**src/rtl/fetch_stage_pkg.sv**
```systemverilog
// Shared IF-stage definitions: PC-source codes used by the jump unit,
// fetch FSM encodings and the IF/ID bundle.
package fetch_stage_pkg;

  localparam logic [1:0] PCSRC_SEQ = 2'd0;
  localparam logic [1:0] PCSRC_BR  = 2'd1;
  localparam logic [1:0] PCSRC_J   = 2'd2;
  localparam logic [1:0] PCSRC_JR  = 2'd3;

  localparam logic [1:0] ST_FETCH = 2'd0;
  localparam logic [1:0] ST_HOLD  = 2'd1;
  localparam logic [1:0] ST_DROP  = 2'd2;

  typedef struct packed {
    logic        valid;
    logic [31:0] instr;
    logic [31:0] pc4;
  } if_id_t;

endpackage

```
**src/rtl/fetch_stage_if.sv**
```systemverilog
// Instruction-memory request bus: req/addr out of IF,
// ready/rdata back from memory.
interface fetch_stage_if;
  logic        req;
  logic [31:0] addr;
  logic        ready;
  logic [31:0] rdata;

  modport master (
    output req, addr,
    input  ready, rdata
  );

  modport slave (
    input  req, addr,
    output ready, rdata
  );
endinterface

```
**src/rtl/fetch_stage_next_pc_mux.sv**
```systemverilog
// Redirect target select: pc_src picks pc+4/branch/jump/jr,
// low two bits forced to zero (word-aligned fetch).
module next_pc_mux
  import fetch_stage_pkg::*;
(
  input  logic [1:0]  i_pc_src,
  input  logic [31:0] i_pc4,
  input  logic [31:0] i_branch_target,
  input  logic [31:0] i_jump_target,
  input  logic [31:0] i_jr_target,
  output logic [31:0] o_target
);

  logic [31:0] w_sel;

  always_comb begin
    w_sel = i_pc4;
    unique case (1'b1)
      (i_pc_src == PCSRC_SEQ): w_sel = i_pc4;
      (i_pc_src == PCSRC_BR):  w_sel = i_branch_target;
      (i_pc_src == PCSRC_J):   w_sel = i_jump_target;
      (i_pc_src == PCSRC_JR):  w_sel = i_jr_target;
    endcase
  end

  assign o_target = w_sel & ~32'h3;

endmodule

```
**src/rtl/fetch_stage.sv**
```systemverilog
// IF stage: PC, redirect handling, imem handshake with skid + drop,
// IF/ID register. Ports: clk/rst_n, hazard/jump inputs, imem bus, IF/ID.
module fetch_stage
  import fetch_stage_pkg::*;
#(
  parameter logic [31:0] RESET_PC  = 32'h0000_0000,
  parameter logic [31:0] NOP_INSTR = 32'h0000_0000
) (
  input  logic          clk,
  input  logic          rst_n,
  input  logic          i_stall,
  input  logic [1:0]    i_pc_src,
  input  logic          i_id_flush,
  input  logic [31:0]   i_branch_target,
  input  logic [31:0]   i_jump_target,
  input  logic [31:0]   i_jr_target,
  fetch_stage_if.master imem,
  output logic          o_ifid_valid,
  output logic [31:0]   o_ifid_instr,
  output logic [31:0]   o_ifid_pc4
);

  logic [1:0]  r_state;
  logic [1:0]  w_state_nxt;
  logic [31:0] r_pc;
  logic [31:0] w_pc_nxt;
  logic [31:0] r_skid;
  logic [31:0] w_skid_nxt;
  logic [31:0] r_drop_addr;
  logic [31:0] w_drop_nxt;
  if_id_t      r_ifid;
  if_id_t      w_ifid_nxt;
  logic [31:0] w_pc4;
  logic [31:0] w_target;
  logic        w_redirect;

  assign w_pc4      = r_pc + 32'd4;
  assign w_redirect = (i_pc_src != PCSRC_SEQ) & ~i_stall;

  next_pc_mux u_next_pc_mux (
    .i_pc_src        (i_pc_src),
    .i_pc4           (w_pc4),
    .i_branch_target (i_branch_target),
    .i_jump_target   (i_jump_target),
    .i_jr_target     (i_jr_target),
    .o_target        (w_target)
  );

  always_comb begin
    w_state_nxt = r_state;
    w_pc_nxt    = r_pc;
    w_skid_nxt  = r_skid;
    w_drop_nxt  = r_drop_addr;
    w_ifid_nxt  = r_ifid;
    // Unstalled IF/ID becomes a bubble unless a real
    // instruction is loaded below.
    if (!i_stall) begin
      w_ifid_nxt.valid = 1'b0;
      w_ifid_nxt.instr = NOP_INSTR;
    end
    case (r_state)
      ST_FETCH: begin
        if (i_stall) begin
          if (imem.ready) begin
            w_skid_nxt  = imem.rdata;
            w_state_nxt = ST_HOLD;
          end
        end else if (w_redirect) begin
          w_pc_nxt = w_target;
          // Request still open: remember its address so it
          // can be completed and thrown away.
          if (!imem.ready) begin
            w_drop_nxt  = r_pc;
            w_state_nxt = ST_DROP;
          end
        end else if (imem.ready) begin
          w_pc_nxt = w_pc4;
          if (!i_id_flush)
            w_ifid_nxt = '{1'b1, imem.rdata, w_pc4};
        end
      end
      ST_HOLD: begin
        if (!i_stall) begin
          w_state_nxt = ST_FETCH;
          if (w_redirect) begin
            w_pc_nxt = w_target;
          end else begin
            w_pc_nxt = w_pc4;
            if (!i_id_flush)
              w_ifid_nxt = '{1'b1, r_skid, w_pc4};
          end
        end
      end
      ST_DROP: begin
        if (imem.ready)
          w_state_nxt = ST_FETCH;
        if (w_redirect)
          w_pc_nxt = w_target;
      end
      default: w_state_nxt = ST_FETCH;
    endcase
  end

  always_ff @(posedge clk or negedge rst_n) begin
    if (!rst_n) begin
      r_state     <= ST_FETCH;
      r_pc        <= RESET_PC;
      r_skid      <= 32'h0;
      r_drop_addr <= 32'h0;
      r_ifid      <= '{1'b0, NOP_INSTR, 32'h0};
    end else begin
      r_state     <= w_state_nxt;
      r_pc        <= w_pc_nxt;
      r_skid      <= w_skid_nxt;
      r_drop_addr <= w_drop_nxt;
      r_ifid      <= w_ifid_nxt;
    end
  end

  assign imem.req  = (r_state != ST_HOLD);
  assign imem.addr = (r_state == ST_DROP) ? r_drop_addr : r_pc;

  assign o_ifid_valid = r_ifid.valid;
  assign o_ifid_instr = r_ifid.instr;
  assign o_ifid_pc4   = r_ifid.pc4;

endmodule

```
**src/flat_wrapper.sv**
```systemverilog
// flat-port wrapper written by rule: the top's interface ports become plain ports
module fetch_stage_flat import fetch_stage_pkg::*;
#(
  parameter logic [31:0] RESET_PC  = 32'h0000_0000,
  parameter logic [31:0] NOP_INSTR = 32'h0000_0000
)
  (clk, rst_n, i_stall, i_pc_src, i_id_flush, i_branch_target, i_jump_target, i_jr_target, o_ifid_valid, o_ifid_instr, o_ifid_pc4, imem_req, imem_addr, imem_ready, imem_rdata);
  fetch_stage_if imem_i ();
  input  logic clk;
  input  logic rst_n;
  input  logic i_stall;
  input  logic [1:0] i_pc_src;
  input  logic i_id_flush;
  input  logic [31:0] i_branch_target;
  input  logic [31:0] i_jump_target;
  input  logic [31:0] i_jr_target;
  output logic o_ifid_valid;
  output logic [31:0] o_ifid_instr;
  output logic [31:0] o_ifid_pc4;
  output wire logic [$bits(imem_i.req)-1:0] imem_req;
  output wire logic [$bits(imem_i.addr)-1:0] imem_addr;
  input wire logic [$bits(imem_i.ready)-1:0] imem_ready;
  input wire logic [$bits(imem_i.rdata)-1:0] imem_rdata;
  assign imem_req = imem_i.req;
  assign imem_addr = imem_i.addr;
  assign imem_i.ready = imem_ready;
  assign imem_i.rdata = imem_rdata;
  fetch_stage #(.RESET_PC(RESET_PC), .NOP_INSTR(NOP_INSTR)) u_core (.clk(clk), .rst_n(rst_n), .i_stall(i_stall), .i_pc_src(i_pc_src), .i_id_flush(i_id_flush), .i_branch_target(i_branch_target), .i_jump_target(i_jump_target), .i_jr_target(i_jr_target), .imem(imem_i), .o_ifid_valid(o_ifid_valid), .o_ifid_instr(o_ifid_instr), .o_ifid_pc4(o_ifid_pc4));
endmodule
```
**config.mk**
```make
export PLATFORM = ihp-sg13g2
export DESIGN_NAME = fetch_stage_flat
export DESIGN_NICKNAME = d
export VERILOG_FILES = /design/src/rtl/fetch_stage_pkg.sv /design/src/rtl/fetch_stage_if.sv /design/src/rtl/fetch_stage_next_pc_mux.sv /design/src/rtl/fetch_stage.sv /design/src/flat_wrapper.sv
export SDC_FILE = /design/constraint.sdc
export NUM_CORES = 1
export LEC_CHECK = 0
export BUFFER_PORTS_ARGS = -buffer_cell sg13g2_buf_2
export CAP_MARGIN = 20
export CORE_UTILIZATION = 55
export DETAILED_ROUTE_END_ITERATION = 8
export PLACE_DENSITY = 0.83
export SYNTH_ARGS = -nofsm -noshare
export SYNTH_HDL_FRONTEND = slang
export SYNTH_SLANG_ARGS = --single-unit
```
**constraint.sdc**
```tcl
create_clock -name clk -period 1.5 [get_ports clk]
set_input_delay 0.375 -clock clk [delete_from_list [all_inputs] [get_ports clk]]
set_output_delay 0.375 -clock clk [all_outputs]
set_load 0.005 [all_outputs]
```
==> impl_table.tex, run 1 <==
\begin{tabular}{lr}
\hline
Metric & Value \\
\hline
\multicolumn{2}{l}{\textbf{Logic synthesis}} \\
Warnings from Yosys & 1 \\
Area leader, netlist & dfrbpq\_1 \\
Simple-gate share of the synthesized area & 0.132 \\
Sequential-to-total area share from yosys stat & 0.500 \\
Largest family of logic cells by synthesized area & multiplexers \\
Cells after synthesis & $\sim$850 \\
Top area cells in the synthesized netlist & dfrbpq\_1 (50\%), mux2\_1 (13\%), a22oi\_1 (4.3\%) \\
Share of the synthesized area in the top cell type & 0.500 \\
Post-synthesis register bit count & between 150 and 200 \\
Number of distinct library cells after synthesis & 38 \\
Fraction of the mapped netlist area in compound gates & 0.124 \\
Synthesized area per cell & around 18 µm² \\
Xor/xnor share of the synthesized area & 0.0262 \\
Synthesized cell area & approximately 15,000 µm² \\
Multiplexer share of the synthesized area & 0.137 \\
\multicolumn{2}{l}{\textbf{STA}} \\
Final worst path period share & 1.04 \\
Final critical delay including setup and external delays & 1.55 ns \\
RSZ-0062 raised after global routing & true \\
Final hold violation count & 0 \\
Worst setup skew after layout & between 0.01 and 0.015 ns \\
Final setup TNS & -0.762 ns \\
Slew margin rel. & 0.870 \\
Number of max-fanout violations in the final report & 1 \\
Upper clock frequency limit & 644 MHz \\
Total of endpoints with negative setup slack in the final report & 27 \\
Pins Over Slew Limit & 0 \\
Worst-case setup margin in the final layout & -0.0538 ns \\
Worst-margin pin slew & 0.327 ns \\
\multicolumn{2}{l}{\textbf{Global routing}} \\
Antenna violations before repair & 0 \\
Global router's overall resource usage & 0.119 \\
Wire length of the first global-routing pass & between 50 and 60 mm \\
Number of global-route vias before repair & $\sim$8,000 \\
Sum of overflow across all layers after global routing & 0 \\
Pin count of the biggest net entering global routing & 17 \\
\multicolumn{2}{l}{\textbf{Placement}} \\
Half-perimeter wire length after placement & 28.0 mm \\
Port buffer count & roughly 220 \\
Cell count after placement & around 1,100 \\
Final Wtd Congestion & between 0.6 and 0.7 \\
Cell area after placement & 18,100 µm² \\
\multicolumn{2}{l}{\textbf{Route}} \\
Wire length reported by the detailed router & between 30 and 40 mm \\
Number of DRC violations after detailed routing & 0 \\
Number of violations reported at the end of detailed-routing iteration 0 & roughly 500 \\
Post-DRT Antenna Nets & 0 \\
DR pass1 iterations & 5 \\
Detailed-route vias per instance & roughly 6.4 \\
Detail-routed net length per standard cell & about 31 µm \\
Routed via count & 7,687 \\
\multicolumn{2}{l}{\textbf{Pwr}} \\
Areal power density over the cells & 722 nW/µm² \\
Post-route total power & approximately 14 mW \\
Peak ir drop on the vdd network & roughly 6500 µV \\
Static leakage power & roughly 700 nW \\
\multicolumn{2}{l}{\textbf{Clocking}} \\
Clock buffer depth & 3 \\
Hold-fix buffers, CTS & 0 \\
Insertion delay of the later-clocked pin in the worst-skew pair & 0.38 ns \\
CTS sink cnt & approximately 160 \\
CTS buffer count & slightly below 50 \\
Reg clk slew, reported paths & 0.03 ns \\
Htree depth & 5 \\
CTS tree & done \\
Buffer type at the clock tree root & buf\_8 \\
\multicolumn{2}{l}{\textbf{Hold path}} \\
Hold Path Class & in -> reg \\
\multicolumn{2}{l}{\textbf{Finish}} \\
Net count of the finished layout & $\sim$1,300 \\
Final Instance Count excl. Fillers & roughly 1,200 \\
Non-Filler Cell Area, Final & about 20,000 µm² \\
Total inserted antenna cells & 0 \\
Most frequent standard cell in the layout excluding fill and tap cells & buf\_2 \\
Fraction of layout cells with a size suffix above 1 & 0.303 \\
Area added between synthesis and finish & 28.4\% \\
Leading cell types in the layout, fill and taps excluded & buf\_2 (259), dfrbpq\_1 (156), mux2\_1 (115) \\
\multicolumn{2}{l}{\textbf{Status}} \\
Outcome & finished with violations \\
Failing checks & fanout limit, setup timing \\
\multicolumn{2}{l}{\textbf{Die}} \\
Boundary Pins & 233 \\
Floorplan die width & around 200 µm \\
Floorplan Core Area & about 28,000 µm² \\
Starting density of the core & 0.556 \\
Die height & slightly above 200 µm \\
Die area & roughly 41,000 µm² \\
Well-tap cell count & 0 \\
FP Rows & 44 \\
\multicolumn{2}{l}{\textbf{Worst setup path}} \\
Critical Path, Cell by Cell & nor2b\_2 > buf\_8 > buf\_16 > mux2\_1 > buf\_2 \\
Category of the worst setup path capture point & output port \\
Delay of the slowest cell on the worst path & around 0.19 ns \\
Cell class contributing the biggest share of worst-path delay & buffers and inverters \\
Critical path startpoint category & register \\
Worst path arrival time & about 1.2 ns \\
Maximum fanout encountered on the critical timing path & 8 \\
Slowest cell on crit path & dfrbpq\_2 \\
Worst endpoint required time & 1.12 ns \\
Worst Setup Path Type & reg -> out \\
Critical path buffers and inverters & 3 \\
\multicolumn{2}{l}{\textbf{Job}} \\
Count of maximum capacitance violations & 0 \\
\hline
\end{tabular}
timing repair:
action,in CTS,in global routing
cloned,0,0
pin swaps,0,1
setup buffers,3,4
endpoints found under the setup margin,29,36
resized for setup,20,9
power breakdown:
| group | switching, mW | internal (mW) | total [mW] |
|---|---|---|---|
| Clock | 1.43 | 3.17 | 4.60 |
| Sequential | 0.426 | 7.01 | 7.44 |
| Combinational | 1.09 | 1.23 | 2.32 |
state kept, by name, summed over array words and instances, names as in the netlist:
register	count
u_core.r_skid	32
u_core.o_ifid_instr	32
u_core.r_state	2
u_core.r_drop_addr	30
u_core.o_ifid_valid	1
u_core.o_ifid_pc4	31
u_core.r_pc	30
cell usage after synthesis, drive strengths merged:
master	n
a21o	15
a21oi	49
a22oi	62
and2	3
and3	3
and4	6
buf	95
dfrbpq	158
inv	43
mux2	117
nand2	39
nand2b	5
nand3	24
nand3b	6
nand4	11
nor2	65
nor2b	4
nor3	11
nor4	13
o21ai	68
or2	7
or3	14
or4	7
tielo	1
xnor2	22
xor2	6
stage by stage:
step | setup WS [ns] | utilization | hold slack, ns
global placement | 0.0360 | 0.649 | 0.280
CTS | -0.0734 | 0.711 | 0.177
floorplan | 0.0905 | - | 0.273
finish | -0.0538 | 0.714 | 0.207
global route | -0.115 | 0.714 | 0.172
detailed placement | -0.00581 | 0.649 | 0.282
worst reg2reg max path: stages, from the launching register on:
cell and delay, ns:
dfrbpq_1 0.24, and4_1 0.23, buf_1 0.13, nand2_2 0.14, nor4_1 0.25, nor3_1 0.09, or4_1 0.20
kinds of logic (layout without fill, tap and decap cells):
group           after synthesis  count (layout)
simple gates                218             218
compound gates              194             194
mux                         117             117
xor+xnor                     28              28
flops                       158             158
other cells                   1               2
buf+inv                     138             479
worst paths after layout:
path	depth (start not counted)	slack, ns	startpoint	end
max	5	-0.05	u_core.r_state[1]$_DFFE_PN0P_	imem_addr[14]
min	2	0.21	imem_rdata[11]	u_core.r_skid[11]$_DFFE_PN0P_
max reg2reg	6	0.10	u_core.r_pc[15]$_DFFE_PN0P_	u_core.r_pc[23]$_DFFE_PN0P_
min reg2reg	1	0.29	u_core.o_ifid_pc4[1]$_DFFE_PN0P_	u_core.o_ifid_pc4[1]$_DFFE_PN0P_
max in group asynchronous	4	0.74	rst_n	u_core.o_ifid_instr[17]$_DFF_PN0_
min in group asynchronous	2	0.37	rst_n	u_core.r_drop_addr[23]$_DFFE_PN0P_
final cells by class:
cell class / instances / area, µm²
fill: 1180 / 7980
sequential: 158 / 7740
multi-input combinational: 557 / 6550
timing repair buffer: 385 / 3830
clock buffer: 49 / 1500
inverter: 43 / 234
tie: 2 / 14.5
clock inverter: 2 / 10.9
layer usage:
layer	vias up	track usage	wire, µm
Metal1	3814	-	-
Metal2	3604	0.307	19500
Metal5	-	0	2
Metal3	267	0.179	16000
Metal4	2	0.00433	1730
(Power assumes the default switching activity.)
==> run 2, diff against run 1 <==
Settings changed: BUFFER_PORTS_ARGS -buffer_cell sg13g2_buf_2 to not set, CORE_ASPECT_RATIO set to 1.25, CORE_UTILIZATION 55 to 63, DONT_BUFFER_PORTS set to 1, PLACE_DENSITY 0.83 to 0.82.
==> impl_table.tex, run 2 (synthesis gave the netlist of run 1 again) <==
\begin{tabular}{lr}
\hline
Metric & Value \\
\hline
\multicolumn{2}{l}{\textbf{Route}} \\
Metal4 wire length & approximately 1.8 mm \\
Number of DRC violations after detailed routing & 0 \\
Metal3 WL post-DR & 14.7 mm \\
Wl on Metal2 & approximately 17 mm \\
Detailed-route vias per instance & around 7.4 \\
DR pass1 iterations & 5 \\
Detail-routed net length per standard cell & around 36 µm \\
Number of violations reported at the end of detailed-routing iteration 0 & between 500 and 600 \\
Routed via count & about 6,900 \\
Wire length reported by the detailed router & about 33 mm \\
Post-DRT Antenna Nets & 0 \\
\multicolumn{2}{l}{\textbf{Die}} \\
Floorplan die width & around 180 µm \\
Die area & between 30,000 and 40,000 µm² \\
Floorplan Core Area & between 20,000 and 25,000 µm² \\
Well-tap cell count & 0 \\
Boundary Pins & 233 \\
Starting density of the core & 0.638 \\
Die height & approximately 210 µm \\
FP Rows & between 40 and 50 \\
\multicolumn{2}{l}{\textbf{Placement}} \\
Half-perimeter wire length after placement & approximately 25 mm \\
Cell area after placement & around 15,000 µm² \\
Pre-CTS setup slack & 0.0562 ns \\
Final Wtd Congestion & between 0.6 and 0.7 \\
Port buffer count & 0 \\
\multicolumn{2}{l}{\textbf{STA}} \\
Final setup TNS & 0 ns \\
Hold WS & about 0.12 ns \\
Number of max-fanout violations in the final report & 1 \\
Final worst path period share & 0.979 \\
Worst setup skew after layout & 0.00771 ns \\
Worst-case setup margin in the final layout & between 0.03 and 0.04 ns \\
Worst-margin pin slew & between 0.3 and 0.4 ns \\
Upper clock frequency limit & between 600 and 700 MHz \\
Slew margin rel. & 0.853 \\
RSZ-0062 raised after global routing & true \\
Pins Over Slew Limit & 0 \\
Final critical delay including setup and external delays & approximately 1.5 ns \\
Final hold violation count & 0 \\
Total of endpoints with negative setup slack in the final report & 0 \\
\multicolumn{2}{l}{\textbf{Pwr}} \\
Post-route total power & 13.8 mW \\
Static leakage power & just under 600 nW \\
Peak ir drop on the vdd network & about 12,000 µV \\
Areal power density over the cells & roughly 800 nW/µm² \\
\multicolumn{2}{l}{\textbf{Worst setup path}} \\
Slack of the worst reg-to-reg path & 0.09 ns \\
Depth of the worst register-to-register path & 6 \\
Setup crit end & imem\_addr[28] \\
Worst endpoint required time & 1.12 ns \\
Reg2Reg Launch Point & u\_core.r\_pc[7]\$\_DFFE\_PN0P\_ \\
Worst Setup Path Type & reg -> out \\
Crit path from & u\_core.r\_state[1]\$\_DFFE\_PN0P\_ \\
Category of the worst setup path capture point & output port \\
Worst path arrival time & between 1 and 1.5 ns \\
Maximum fanout encountered on the critical timing path & 8 \\
Critical path startpoint category & register \\
R2R Path End & u\_core.r\_pc[16]\$\_DFFE\_PN0P\_ \\
\multicolumn{2}{l}{\textbf{Clocking}} \\
Insertion delay of the later-clocked pin in the worst-skew pair & $\sim$0.36 ns \\
CTS sink cnt & about 160 \\
Hold-fix buffers, CTS & 0 \\
CTS buffer count & slightly below 50 \\
CTS tree & done \\
Buffer type at the clock tree root & buf\_8 \\
Htree depth & 5 \\
Reg clk slew, reported paths & approximately 0.03 ns \\
Clock buffer depth & 3 \\
\multicolumn{2}{l}{\textbf{Finish}} \\
Non-Filler Cell Area, Final & between 15,000 and 20,000 µm² \\
Most frequent standard cell in the layout excluding fill and tap cells & dfrbpq\_1 \\
Net count of the finished layout & approximately 1,100 \\
Leading cell types in the layout, fill and taps excluded & dfrbpq\_1 (157), mux2\_1 (111), buf\_1 (85) \\
Area added between synthesis and finish & 10.9\% \\
Fraction of layout cells with a size suffix above 1 & 0.107 \\
Total inserted antenna cells & 0 \\
\multicolumn{2}{l}{\textbf{Global routing}} \\
Number of global-route vias before repair & around 6,800 \\
Sum of overflow across all layers after global routing & 0 \\
Global router's overall resource usage & 0.118 \\
Antenna violations before repair & 0 \\
Wire length of the first global-routing pass & around 50 mm \\
Pin count of the biggest net entering global routing & about 160 \\
\multicolumn{2}{l}{\textbf{Hold path}} \\
Hold Path Class & in -> async \\
\multicolumn{2}{l}{\textbf{Status}} \\
Outcome & finished with violations \\
Failing checks & fanout limit \\
\multicolumn{2}{l}{\textbf{Job}} \\
Count of maximum capacitance violations & 0 \\
\hline
\end{tabular}
## run 2: cell count changes in the layout (fill, tap and decap cells not counted), sizes merged
cell and delta:
buf -271
## run 2: metrics by stage
stage / util / instances
floorplan: - / 855
global placement: 0.634 / 868
detailed placement: 0.634 / 868
CTS: 0.701 / 921
global route: 0.707 / 925
finish: 0.707 / 925
## run 2: layout make-up
cell class                 instances  area, µm²
timing repair buffer             114       1130
inverter                          43        234
fill                            1016       7110
clock inverter                     2       10.9
clock buffer                      49       1500
tie                                2       14.5
multi-input combinational        557       6540
sequential                       158       7740
## run 2: layer usage
| layer | part of all wire | track usage |
|---|---|---|
| Metal3 | 0.44 | 0.180 |
| Metal2 | 0.51 | 0.299 |
| Metal4 | 0.054 | 0.00646 |
| Metal5 | 0.00087 | 0 |
## run 2: how the worst min path moves through the flow
stage / start / cells after the start / slack (ns) / end
3_5_place_dp: u_core.o_ifid_instr[22]$_DFF_PN0_ / 2 / 0.30 / u_core.o_ifid_instr[22]$_DFF_PN0_
3_3_place_gp: u_core.o_ifid_instr[24]$_DFF_PN0_ / 2 / 0.30 / u_core.o_ifid_instr[24]$_DFF_PN0_
6_report: rst_n / 0 / 0.12 / u_core.r_drop_addr[7]$_DFFE_PN0P_
2_1_floorplan: u_core.o_ifid_pc4[1]$_DFFE_PN0P_ / 1 / 0.27 / u_core.o_ifid_pc4[1]$_DFFE_PN0P_
4_1_cts: i_stall / 1 / 0.12 / u_core.o_ifid_valid$_DFF_PN0_
5_1_grt: i_stall / 1 / 0.10 / u_core.o_ifid_valid$_DFF_PN0_
## run 2: repair_timing
| action | CTS | global route |
|---|---|---|
| cloned | 0 | 0 |
| gates resized for setup | 13 | 16 |
| setup endpoints to repair | 24 | 32 |
| pin swaps | 0 | 1 |
| setup buffers | 3 | 4 |
## run 2: power by group
part	internal (mW)	switching (mW)	total, mW
registers	7.01	0.487	7.50
logic	0.836	0.812	1.65
clock network	3.16	1.45	4.61
## run 2: worst max-delay path: stages (launching register included)
cell and delay (ns):
dfrbpq_1 0.18, nor2b_2 0.15, buf_8 0.12, buf_1 0.08, mux2_2 0.19
